**src/rtl/cx_arb_pkg.sv**
```systemverilog
// Shared types and constants for the CX requester arbiter.
// Holds the FSM state encoding, CX field widths, the timeout status code
// and the round-robin wrap helper used when advancing the pointer.
package cx_arb_pkg;

  typedef enum logic [1:0] {
    IDLE      = 2'd0,
    ISSUE     = 2'd1,
    WAIT_RESP = 2'd2,
    ERR       = 2'd3
  } cx_state_e;

  localparam int CX_ID_W   = 2;
  localparam int CX_DATA_W = 32;
  localparam int CX_STAT_W = 4;

  localparam logic [CX_STAT_W-1:0] CX_STATUS_TIMEOUT = 4'hF;

  // Successor of idx in 0..n-1. An explicit compare is used so that a
  // non-power-of-two requester count wraps correctly.
  function automatic int rr_wrap(input int idx, input int n);
    return (idx >= n - 1) ? 0 : idx + 1;
  endfunction

endpackage

```
**src/rtl/cx_rr_picker.sv**
```systemverilog
// Round-robin picker: finds the first valid requester at or above rr_ptr,
// wrapping back to 0. Purely combinational.
module cx_rr_picker #(
  parameter int N_REQ = 2,
  parameter int IDX_W = 1
) (
  input  logic [N_REQ-1:0] req_valid,
  input  logic [IDX_W-1:0] rr_ptr,
  output logic             any,
  output logic [IDX_W-1:0] idx
);

  // Scan N_REQ slots starting at rr_ptr; the first valid one wins.
  always_comb begin : pick
    int c;
    c   = 0;
    any = 1'b0;
    idx = '0;
    for (int k = 0; k < N_REQ; k++) begin
      c = int'(rr_ptr) + k;
      if (c >= N_REQ) c = c - N_REQ;
      if (!any && req_valid[c]) begin
        any = 1'b1;
        idx = IDX_W'(c);
      end
    end
  end

endmodule

```
**src/rtl/cx_req_arbiter.sv**
```systemverilog
// CX request arbiter: shares one CX switch port between N_REQ requesters.
// Round-robin grant, one transaction in flight; the grant is held from
// request acceptance until the response handshake completes.
// Optional feature macro CX_TIMEOUT_EN adds a response watchdog that
// answers the requester with CX_STATUS_TIMEOUT and drains a late response.
module cx_req_arbiter
  import cx_arb_pkg::*;
#(
  parameter int N_REQ       = 2,
  parameter int TIMEOUT_CYC = 256
) (
  input  logic                       clk,
  input  logic                       rst,
  input  logic [N_REQ-1:0]           req_valid,
  output logic [N_REQ-1:0]           req_ready,
  input  logic [CX_ID_W*N_REQ-1:0]   req_cxu_id,
  input  logic [CX_ID_W*N_REQ-1:0]   req_state_id,
  input  logic [CX_DATA_W*N_REQ-1:0] req_data0,
  input  logic [CX_DATA_W*N_REQ-1:0] req_data1,
  output logic [N_REQ-1:0]           resp_valid,
  input  logic [N_REQ-1:0]           resp_ready,
  output logic [CX_STAT_W*N_REQ-1:0] resp_status,
  output logic [CX_DATA_W*N_REQ-1:0] resp_data,
  output logic                       m_req_valid,
  input  logic                       m_req_ready,
  output logic [CX_ID_W-1:0]         m_cxu_id,
  output logic [CX_ID_W-1:0]         m_state_id,
  output logic [CX_DATA_W-1:0]       m_data0,
  output logic [CX_DATA_W-1:0]       m_data1,
  input  logic                       m_resp_valid,
  output logic                       m_resp_ready,
  input  logic [CX_STAT_W-1:0]       m_resp_status,
  input  logic [CX_DATA_W-1:0]       m_resp_data,
  output logic [$clog2(N_REQ)-1:0]   grant_id
);

  localparam int IDX_W = $clog2(N_REQ);

  if (N_REQ < 2 || N_REQ > 8 || TIMEOUT_CYC < 1) begin : g_bad_cfg
    $error("cx_req_arbiter: N_REQ must be 2..8 and TIMEOUT_CYC >= 1");
  end

  cx_state_e        state;
  logic [IDX_W-1:0] rr_ptr;
  logic [IDX_W-1:0] rr_nxt;
  logic             pick_any;
  logic [IDX_W-1:0] pick_idx;
  logic             accept;

  cx_rr_picker #(.N_REQ(N_REQ), .IDX_W(IDX_W)) u_picker (
    .req_valid (req_valid),
    .rr_ptr    (rr_ptr),
    .any       (pick_any),
    .idx       (pick_idx)
  );

  assign accept      = (state == IDLE) && pick_any;
  assign rr_nxt      = IDX_W'(rr_wrap(int'(grant_id), N_REQ));
  assign m_req_valid = (state == ISSUE);

`ifdef CX_TIMEOUT_EN
  logic [15:0] tmo_cnt;
  logic        tmo_hit;
  logic        stray_pend;

  assign tmo_hit = (state == WAIT_RESP) && !(m_resp_valid && m_resp_ready) &&
                   (tmo_cnt == 16'(TIMEOUT_CYC - 1));

  // Watchdog: cleared when the request is handed to the switch, counts while waiting.
  always_ff @(posedge clk) begin
    if (rst) begin
      tmo_cnt <= '0;
    end else if (state == ISSUE && m_req_ready) begin
      tmo_cnt <= '0;
    end else if (state == WAIT_RESP) begin
      tmo_cnt <= tmo_cnt + 16'd1;
    end
  end

  // A timed-out transaction may still be answered later; remember to swallow it.
  always_ff @(posedge clk) begin
    if (rst) begin
      stray_pend <= 1'b0;
    end else if (tmo_hit) begin
      stray_pend <= 1'b1;
    end else if (stray_pend && state != WAIT_RESP && m_resp_valid) begin
      stray_pend <= 1'b0;
    end
  end
`endif

  // Transaction FSM with round-robin pointer and grant tracking.
  always_ff @(posedge clk) begin
    if (rst) begin
      state    <= IDLE;
      rr_ptr   <= '0;
      grant_id <= '0;
    end else begin
      case (state)
        IDLE: begin
          if (accept) begin
            state    <= ISSUE;
            grant_id <= pick_idx;
          end
        end
        ISSUE: begin
          if (m_req_ready) state <= WAIT_RESP;
        end
        WAIT_RESP: begin
          if (m_resp_valid && m_resp_ready) begin
            state  <= IDLE;
            rr_ptr <= rr_nxt;
          end
`ifdef CX_TIMEOUT_EN
          else if (tmo_hit) begin
            state <= ERR;
          end
`endif
        end
`ifdef CX_TIMEOUT_EN
        ERR: begin
          if (resp_ready[grant_id]) begin
            state  <= IDLE;
            rr_ptr <= rr_nxt;
          end
        end
`endif
        default: state <= IDLE;
      endcase
    end
  end

  // Capture the granted requester's payload at acceptance so it can drop valid afterwards.
  always_ff @(posedge clk) begin
    if (rst) begin
      m_cxu_id   <= '0;
      m_state_id <= '0;
      m_data0    <= '0;
      m_data1    <= '0;
    end else if (accept) begin
      m_cxu_id   <= req_cxu_id[int'(pick_idx)*CX_ID_W +: CX_ID_W];
      m_state_id <= req_state_id[int'(pick_idx)*CX_ID_W +: CX_ID_W];
      m_data0    <= req_data0[int'(pick_idx)*CX_DATA_W +: CX_DATA_W];
      m_data1    <= req_data1[int'(pick_idx)*CX_DATA_W +: CX_DATA_W];
    end
  end

  // Upstream accept and response routing to the granted slot only.
  always_comb begin
    req_ready    = '0;
    resp_valid   = '0;
    resp_status  = '0;
    resp_data    = '0;
    m_resp_ready = 1'b0;
    if (accept) req_ready[pick_idx] = 1'b1;
    if (state == WAIT_RESP) begin
      resp_valid[grant_id] = m_resp_valid;
      m_resp_ready         = resp_ready[grant_id];
      resp_status[int'(grant_id)*CX_STAT_W +: CX_STAT_W] = m_resp_status;
      resp_data[int'(grant_id)*CX_DATA_W +: CX_DATA_W]   = m_resp_data;
    end
`ifdef CX_TIMEOUT_EN
    if (state == ERR) begin
      resp_valid[grant_id] = 1'b1;
      resp_status[int'(grant_id)*CX_STAT_W +: CX_STAT_W] = CX_STATUS_TIMEOUT;
    end
    if (stray_pend && state != WAIT_RESP) m_resp_ready = 1'b1;
`endif
  end

endmodule
```
**config.mk**
```make
export PLATFORM = asap7
export DESIGN_NAME = cx_req_arbiter
export DESIGN_NICKNAME = d
export VERILOG_FILES = /design/src/rtl/cx_arb_pkg.sv /design/src/rtl/cx_rr_picker.sv /design/src/rtl/cx_req_arbiter.sv
export SDC_FILE = /design/constraint.sdc
export NUM_CORES = 1
export LEC_CHECK = 0
export ABC_AREA = 1
export BUFFER_PORTS_ARGS = -buffer_cell BUFx2_ASAP7_75t_R
export CORE_AREA = 1.2 1.2 15 15.2
export CORNER = TC
export CTS_CLUSTER_SIZE = 14
export DETAILED_ROUTE_END_ITERATION = 12
export DIE_AREA = 0 0 16.2 16.4
export HOLD_SLACK_MARGIN = 2.0
export PLACE_DENSITY = 0.76
export SLEW_MARGIN = 20
export SYNTH_ARGS = -nofsm -noshare
export SYNTH_HDL_FRONTEND = slang
export SYNTH_SLANG_ARGS = --single-unit
```
**constraint.sdc**
```tcl
# times in ps, capacitances in fF
create_clock -name clk -period 200 [get_ports clk]
set_clock_uncertainty 10 [all_clocks]
set_input_delay 20 -clock clk [delete_from_list [all_inputs] [get_ports clk]]
set_output_delay 20 -clock clk [all_outputs]
set_load 1 [all_outputs]
```
==> results.md, run 1 <==
- Filler cells: about 800
- Status: finished, violations left
- Initial Utilization: 42.1%
- Most common cell in the synthesized netlist: INVx1
- Vias in the first global route: 8460
- Worst Max-Slew Pin Slew: 94.3 ps
- Critical path type: register to output port
- Yosys top cell area share: 26.4%
- WL M3: 1.56 mm
- Vias: a little over 9000
- Post-synth ARST share: 0%
- PwrDens: approximately 12000 nW/um^2
- Die H: 16.4 um
- Fmax: 3490 MHz
- Longest Clk Path Bufs: 2
- Share of cells above drive strength 1: roughly three fifths
- TritonCTS Buffers: 9
- Area added between synthesis and finish: 77.0%
- Die width: 16.2 um
- Final #Nets: 1556
- Syn_nets: 882
- Detail Route Antenna Nets: 0
- Reg-to-reg startpoint: state[0]
- H-Tree Depth: 3
- Die footprint: roughly 270 um^2
- Post-synth top cells: 171 x INVx1, 97 x AOI21x1, 74 x AND3x1
- P_leak: ~140 nW
- Dominant cell type by area after synthesis: DFFHQNx1
- CTS tree: built
- Worst Setup End Kind: output port
- Type of the worst min-delay path: input port to register
- Register area share after synthesis: between 20% and 30%
- I/O pin total: 327
- DR pass1 iterations: 4
- Hold Violations, Final: 0
- Most used DFF post-synth: DFFHQNx1
- Crit path cell chain: BUFx3, NOR2x2, BUFx12f, AND3x1, BUFx3
- Post-route worst setup slack: -86.2 ps
- Pre-CTS setup slack: -28.3 ps
- Placeable Area: 189 um^2
- Crit-path most repeated cell: BUFx3
- CTS sink cnt: 72
- Syn Inst Count: around 700
- Slowest-stage cell, CP: DFFHQNx1
- Final setup violation count: 150
- Failing checks: negative setup slack
- Cell area after synthesis: 79.6 um^2
- Global-route total usage across every layer: 12.6%
- GP Congestion: ~0.56
- Worst skew pair latency: 63 ps
- Slew HR: 70.5%
- Data required time of the worst path: 170 ps
- Synth area leaders: DFFHQNx1 26%, AOI21x1 14%, OAI21x1 10%, INVx1 9.4%, AND3x1 8.1%
- Cell Rows: 51
- RSZ-0062 raised after global routing: true
- Reg clk slew, reported paths: about 23 ps
- WL final: 3.03 mm
- Unique masters post-synth: 23
- VDD IR max: roughly 5400 uV
- Post-DP HPWL: 1.73 mm
- Final Total Pwr: 1.65 mW
- CP arrival: 256 ps
- WL M4: about 400 um
- Max-slew violation count: 0
- Synth warn: 1
- Total negative slack: -9377 ps
- Mean routed wirelength per cell: about 2 um
- Slowest stage delay, CP: 59 ps
- Tcrit/Tclk final: 143%
- GRT overflow: 0
- Ant. Diodes: 0
- Worst hold start: req_data1[56]
- Vias per cell: about 6.1
- First DRT Iteration DRCs: 107
- Wire length on M2: 885 um
- Buffers added on ports: 326
- First-pass GRT wire length: about 4.3 mm
- Fin util: 74.6%
- # DRC: 0
- Pin count of the biggest net entering global routing: 30
- Fin crit period: 286 ps
- Crit Path Max Fanout: 23
- Post-synthesis average cell area: 0.113 um^2
- #FFs+latches synth: 72
- Root buffer cell: BUFx4
- CP startpoint kind: register
- CP Launch Point: state[1]
- Max-cap violations: 0
per-layer routing:
layer  global-route usage (%)  vias up  part of all wire [%]
M2                       24.1     4610                    29
M3                       27.0      729                    52
M5                       4.71        0                   6.1
M7                          0        -                     0
M1                          -     3563                     -
M4                       5.49      209                    13
M6                          0        0                     0
worst max-delay path: cells and delay by family, from the launching register on:
kind | cells | cell delay [ps]
DFF | 1 | 59
and+or+nand+nor | 2 | 52
buffers and inverters | 3 | 72
stage by stage:
stage / hold WS (ps) / std cells / area [um^2]
finish: 2.86 / 1483 / 141
global route: 1.68 / 1483 / 141
CTS: -19.5 / 1395 / 132
detailed placement: 34.2 / 1118 / 106
global placement: 34.0 / 1118 / 106
floorplan: 14.2 / 702 / 80.8
timing repair:
action,4_1_cts,5_1_grt
endpoints found under the setup margin,148,152
resized for setup,78,94
hold buffers,234,78
hold endpoints to repair,71,68
gates cloned,14,1
pin swaps,29,80
setup buffers,15,15
cell usage in the layout, fill, tap and decap left out, types with 2 or more instances in the layout:
cell type / Yosys / layout
AND3x1: 74 / 74
AOI211x1: 26 / 26
AOI21x1: 97 / 97
BUFx10: 0 / 2
BUFx12f: 5 / 31
BUFx2: 41 / 573
BUFx3: 6 / 97
BUFx4: 0 / 9
BUFx4f: 4 / 6
BUFx6f: 3 / 16
DFFHQNx1: 72 / 71
INVx1: 171 / 167
INVx2: 1 / 4
INVx3: 1 / 3
NAND2x1: 34 / 32
NAND2x2: 41 / 43
NOR2x1: 5 / 2
NOR2x2: 2 / 5
OA21x2: 43 / 43
OAI21x1: 71 / 71
report_power, final:
part           internal [mW]  leakage, nW  switching (mW)  total, mW
Clock                  0.191         2.81           0.163      0.354
Sequential             0.493         16.3          0.0152      0.508
Combinational          0.414          116           0.371      0.786
flip-flops by register name, summed over array words and instances (netlist names):
register	flops
m_cxu_id	2
m_data1	32
rr_ptr	1
state	2
m_state_id	2
m_data0	32
grant_id	1
area by class of cell:
| cell class | instances | area (um^2) | share of cell area, % |
|---|---|---|---|
| well taps | 102 | 2.97 | 2.11 |
| flip-flops and latches | 72 | 21.0 | 14.9 |
| clock buffers | 14 | 1.95 | 1.39 |
| multi-input cells | 397 | 45.5 | 32.3 |
| repair buffers | 722 | 61.6 | 43.7 |
| clock inverters | 2 | 0.175 | 0.124 |
| inverters | 174 | 7.77 | 5.52 |
final timing paths:
| check | endpoint | slack, ps | cells past startpoint |
|---|---|---|---|
| min | m_data1[24] | 3 | 6 |
| max | resp_data[35] | -86 | 5 |
| min reg2reg | m_data0[20] | 56 | 3 |
| max reg2reg | m_state_id[0] | -70 | 9 |
cell families (layout without fill, tap and decap cells):
family                 after synthesis  after routing  synth area share (%)
AO/OA/AOI/OAI                      238            238                  36.0
buffers and inverters              233            912                  16.9
flip-flops                          72             72                  26.4
AND/OR/NAND/NOR                    159            159                  20.8
Power figures use the tool's default switching activity.
==> run 2: changes to the inputs <==
Settings changed: REMOVE_ABC_BUFFERS from default to 1.
==> results.md, run 2 (same netlist as run 1, synthesis figures left out) <==
- Die width: 16.2 um (unchanged)
- CP startpoint kind: register
- Max-slew violation count: 0 (unchanged)
- CTS sink cnt: 72 (unchanged)
- WL final: 3.06 mm (+1.0%)
- Worst Setup End Kind: output port
- Final Total Pwr: 1.63 mW (-0.83%)
- Multi-input gate area: 45.6 um^2 (+0.29%)
- Global-route total usage across every layer: 12.0% (-0.60 points)
- H-Tree Depth: 3 (unchanged)
- Post-route worst setup slack: -88.7 ps (-2.51 ps)
- Vias: 9073 (-0.42%)
- Slew HR: 70.1% (-0.38 points)
- PwrDens: 11600 nW/um^2 (-0.43%)
- Pin count of the biggest net entering global routing: 50 (+67%)
- Cell Rows: 51 (unchanged)
- CP arrival: 259 ps (+3 ps)
- Tcrit/Tclk final: 144% (+1.3 points)
- # DRC: 0 (unchanged)
- Pre-CTS setup slack: -20.1 ps (+8.25 ps)
- Fmax: 3460 MHz (-0.87%)
- Die footprint: 266 um^2 (unchanged)
- Max-cap violations: 0 (unchanged)
- Ant. Diodes: 0 (unchanged)
- Commonest non-fill, non-tap cell in the layout: BUFx2
- Mean routed wirelength per cell: 2.09 um (+2.1%)
- Final #Nets: 1542 (-0.90%)
- Worst skew pair latency: 63 ps (about the same)
- Hold Violations, Final: 0 (unchanged)
- Biggest regs: m_data0 (32), m_data1 (32)
- Status: finished, violations left
- Critical path type: register to output port
- Post-DP HPWL: 1.79 mm (+3.2%)
- Reg area: 21.0 um^2 (about the same)
- RSZ-0062 raised after global routing: true
- Placeable Area: 189 um^2 (unchanged)
- Final setup violation count: 150 (unchanged)
- Vias in the first global route: 8394 (-0.78%)
- Die H: 16.4 um (unchanged)
- Crit Path Max Fanout: 25 (+8.7%)
- Placed Cells: 1112 (-0.54%)
- GRT overflow: 0 (unchanged)
- Fin crit period: 289 ps (+2.51 ps)
- DR pass1 iterations: 3 (-1)
- First-pass GRT wire length: 4.10 mm (-4.3%)
- Vias per cell: 6.18 (+0.60%)
- First DRT Iteration DRCs: 93 (-13%)
- Detail Route Antenna Nets: 0 (unchanged)
- Share of cells above drive strength 1: 60.4% (-0.36 points)
- Reg clk slew, reported paths: 24 ps (about the same)
- P_leak: 137 nW (+1.0%)
- Type of the worst min-delay path: input port to register
- Most frequent cells in the layout: 557 x BUFx2, 166 x INVx1, 97 x AOI21x1
- Area added between synthesis and finish: 76.3%
- Initial Utilization: 42.1% (unchanged)
- VDD IR max: 5540 uV (+1.9%)
- I/O pin total: 327 (unchanged)
- Filler cells: 784 (-0.25%)
- GP Congestion: 0.607 (+9.2%)
- Worst Max-Slew Pin Slew: 95.5 ps (+1.23 ps)
- CTS tree: built
- TritonCTS Buffers: 9 (unchanged)
- Longest Clk Path Bufs: 2 (unchanged)
- Fin Hold WS: 3.13 ps (+0.267 ps)
- Data required time of the worst path: 170 ps (about the same)
- Root buffer cell: BUFx4
- Fin cells: 1468 (-1.0%)
- Failing checks: negative setup slack
- Buffers added on ports: 326 (unchanged)
-- run 2: cell count changes in the layout (fill, tap and decap cells not counted), moves of 2 or more --
| cell | before | now |
|---|---|---|
| BUFx12f | 31 | 26 |
| BUFx2 | 573 | 557 |
| BUFx3 | 97 | 91 |
| BUFx4 | 9 | 11 |
| BUFx6f | 16 | 24 |
| INVx3 | 3 | 1 |
-- run 2: worst paths after layout --
path | from | cells past startpoint | slack (ps) | end
min reg2reg | m_data0[23] | 3 | 57 | m_data0[23]
min | req_data1[54] | 6 | 3 | m_data1[22]
max | state[1] | 5 | -89 | resp_data[20]
max reg2reg | state[1] | 8 | -47 | m_data1[6]
-- run 2: final cells by class --
class	instances	share of cell area, %
Multi-Input combinational cell	397	32.5
Inverter	174	5.57
Sequential cell	72	15.0
Tap cell	102	2.12
Timing Repair Buffer	708	43.4
Clock buffer	15	1.48
-- run 2: metrics by stage --
| step | util, % | cell area [um^2] | TNS [ps] |
|---|---|---|---|
| 5_1_grt | 74.3 | 140 | -9384 |
| 4_1_cts | 67.9 | 128 | -7866 |
| 6_report | 74.3 | 140 | -8229 |
| 3_3_place_gp | 56.2 | 106 | -2153 |
| 2_1_floorplan | - | 73.9 | -32962 |
| 3_5_place_dp | 56.2 | 106 | -2114 |
-- run 2: power by group --
group          switching, mW  leakage, nW  internal, mW  total [mW]
registers             0.0150         16.3         0.493       0.508
clock network          0.156         2.75         0.195       0.351
logic                  0.370          118         0.405       0.775
-- run 2: layer usage --
metal / global-route usage [%] / up-vias / wire [um]
M5: 5.36 / 0 / 220
M3: 25.3 / 758 / 1520
M7: 0 / - / 0
M1: - / 3533 / -
M4: 6.00 / 224 / 420
M6: 0 / 0 / 0
M2: 21.9 / 4558 / 897
-- run 2: critical path, stage by stage (launching register included) --
cell	delay, ps
DFFHQNx1	62
BUFx6f	25
NOR2x2	22
BUFx24	34
AND3x1	28
BUFx3	19
-- run 2: repair_timing --
item | CTS | global route
endpoints found under the setup margin | 151 | 153
hold buffers | 229 | 79
setup buffers | 4 | 12
endpoints found under the hold margin | 71 | 66
pin swaps | 73 | 57
gates resized for setup | 100 | 81
cloned | 4 | 15
==> run 3: changes to the inputs <==
--- a/config.mk
+++ b/config.mk
@@ -11,3 +11,2 @@
 export CORNER = TC
-export CTS_CLUSTER_SIZE = 14
 export DETAILED_ROUTE_END_ITERATION = 12
--- a/constraint.sdc
+++ b/constraint.sdc
@@ -5,2 +5,2 @@
 set_output_delay 20 -clock clk [all_outputs]
-set_load 1 [all_outputs]
+set_load 2 [all_outputs]
==> results.md, run 3 (same netlist as run 1, synthesis figures left out) <==
- Status: finished, violations left
- Failing checks: negative setup slack
- Type of the worst min-delay path: input port to register
- Share of cells above drive strength 1: 61.8% (+1.4 points)
- I/O pin total: 327 (unchanged)
- # DRC: 0 (unchanged)
- Post-route worst setup slack: -85.6 ps (+3.10 ps)
- Biggest regs: m_data0 (32), m_data1 (32)
- Fin crit period: 286 ps (-3.10 ps)
- Max-cap violations: 0 (unchanged)
- Worst Max-Slew Pin Slew: 101 ps (+5.00 ps)
- Fin Hold WS: 2.76 ps (-0.368 ps)
- PwrDens: 11700 nW/um^2 (+0.12%)
- Reg clk slew, reported paths: 25 ps (about the same)
- P_leak: 138 nW (+0.75%)
- Final #Nets: 1533 (-0.58%)
- Root buffer cell: BUFx4
- Die H: 16.4 um (unchanged)
- TritonCTS Buffers: 9 (unchanged)
- First-pass GRT wire length: 4.27 mm (+4.3%)
- VDD IR max: 4360 uV (-21%)
- H-Tree Depth: 3 (unchanged)
- Fin cells: 1459 (-0.61%)
- Slew HR: 68.6% (-1.6 points)
- Placeable Area: 189 um^2 (unchanged)
- Buffers added on ports: 326 (unchanged)
- CTS sink cnt: 72 (unchanged)
- Die width: 16.2 um (unchanged)
- DR pass1 iterations: 4 (+1)
- Final setup violation count: 149 (-0.67%)
- Tcrit/Tclk final: 143% (-1.6 points)
- Cell Rows: 51 (unchanged)
- Mean routed wirelength per cell: 2.13 um (+1.9%)
- RSZ-0062 raised after global routing: true
- Ant. Diodes: 0 (unchanged)
- Initial Utilization: 42.1% (unchanged)
- First DRT Iteration DRCs: 146 (+57%)
- R2R depth: 8 (unchanged)
- WL final: 3.10 mm (+1.3%)
- Pin count of the biggest net entering global routing: 29 (-42%)
- Area added between synthesis and finish: 77.2%
- CP arrival: 256 ps (-3 ps)
- Hold Violations, Final: 0 (unchanged)
- Vias: 9089 (+0.18%)
- Placed Cells: 1113 (+0.090%)
- Global-route total usage across every layer: 12.6% (+0.63 points)
- Fin util: 74.7% (+0.39 points)
- Hold path cells: 5 (-1)
- Detail Route Antenna Nets: 0 (unchanged)
- Longest Clk Path Bufs: 2 (unchanged)
- Data required time of the worst path: 170 ps (about the same)
- Post-DP HPWL: 1.77 mm (-0.71%)
- Vias per cell: 6.23 (+0.79%)
- Vias in the first global route: 8573 (+2.1%)
- Most frequent cells in the layout: 553 x BUFx2, 164 x INVx1, 97 x AOI21x1
- CP startpoint kind: register
- GRT overflow: 0 (unchanged)
- Max-slew violation count: 0 (unchanged)
- Crit Path Max Fanout: 20 (-20%)
- GP Congestion: 0.601 (-0.86%)
- Worst Setup End Kind: output port
- Filler cells: 744 (-5.1%)
- Critical path type: register to output port
- Die footprint: 266 um^2 (unchanged)
- Fmax: 3500 MHz (+1.1%)
- CTS tree: built
- Commonest non-fill, non-tap cell in the layout: BUFx2
- Worst skew pair latency: 63 ps (about the same)
## run 3: cell count changes in the layout (fill, tap and decap cells not counted), sizes merged
cell | previous run | this run
BUF | 723 | 713
INV | 174 | 175
## run 3: worst paths after layout
kind / from / end / slack (ps)
worst max register to register: state[1] / m_data1[24] / -44
worst max-delay path: state[0] / resp_data[26] / -86
worst min register to register: m_data1[13] / m_data1[13] / 57
worst min-delay path: req_data0[55] / m_data0[23] / 3
## run 3: repair_timing
action | 4_1_cts | 5_1_grt
setup endpoints to repair | 151 | 151
hold buffers | 231 | 72
setup buffers | 7 | 10
cloned | 17 | 2
resized for setup | 150 | 74
pin swaps | 68 | 38
hold endpoints to repair | 71 | 66
## run 3: layout make-up
type	instances	area, um^2	share of cell area, %
Timing Repair Buffer	699	60.6	43.0
Clock inverter	1	0.0729	0.0517
Inverter	174	7.87	5.58
Multi-Input combinational cell	397	46.7	33.1
Clock buffer	14	1.82	1.29
Sequential cell	72	21.0	14.9
Tap cell	102	2.97	2.11
## run 3: worst max-delay path, cell delays in order, from the launching register on
cell	delay [ps]
DFFHQNx1	66
INVx2	14
NOR2x2	22
BUFx6f	31
AND3x1	31
BUFx3	21
## run 3: layer usage
layer,track usage [%],up-vias,wire [um]
M7,0,-,0
M6,0,0,0
M5,5.47,2,207
M4,5.77,197,367
M3,27.1,704,1600
M2,23.1,4670,923
M1,-,3516,-
## run 3: report_power, final
group | switching [mW] | leakage [nW] | total (mW) | internal, mW
Sequential | 0.0163 | 16.3 | 0.509 | 0.493
Clock | 0.156 | 2.45 | 0.329 | 0.172
Combinational | 0.402 | 119 | 0.807 | 0.405
## run 3: per-stage QoR
| stage | TNS, ps | power, mW | setup WS, ps | cell area (um^2) |
|---|---|---|---|---|
| after floorplan | -33537 | 0.890 | -295 | 73.9 |
| after global placement | -2592 | 1.08 | -26.2 | 106 |
| after detailed placement | -2802 | 1.08 | -28.9 | 106 |
| after CTS | -9044 | 1.56 | -85.8 | 132 |
| after global routing | -10157 | 1.69 | -100 | 141 |
| final | -8694 | 1.64 | -85.6 | 141 |
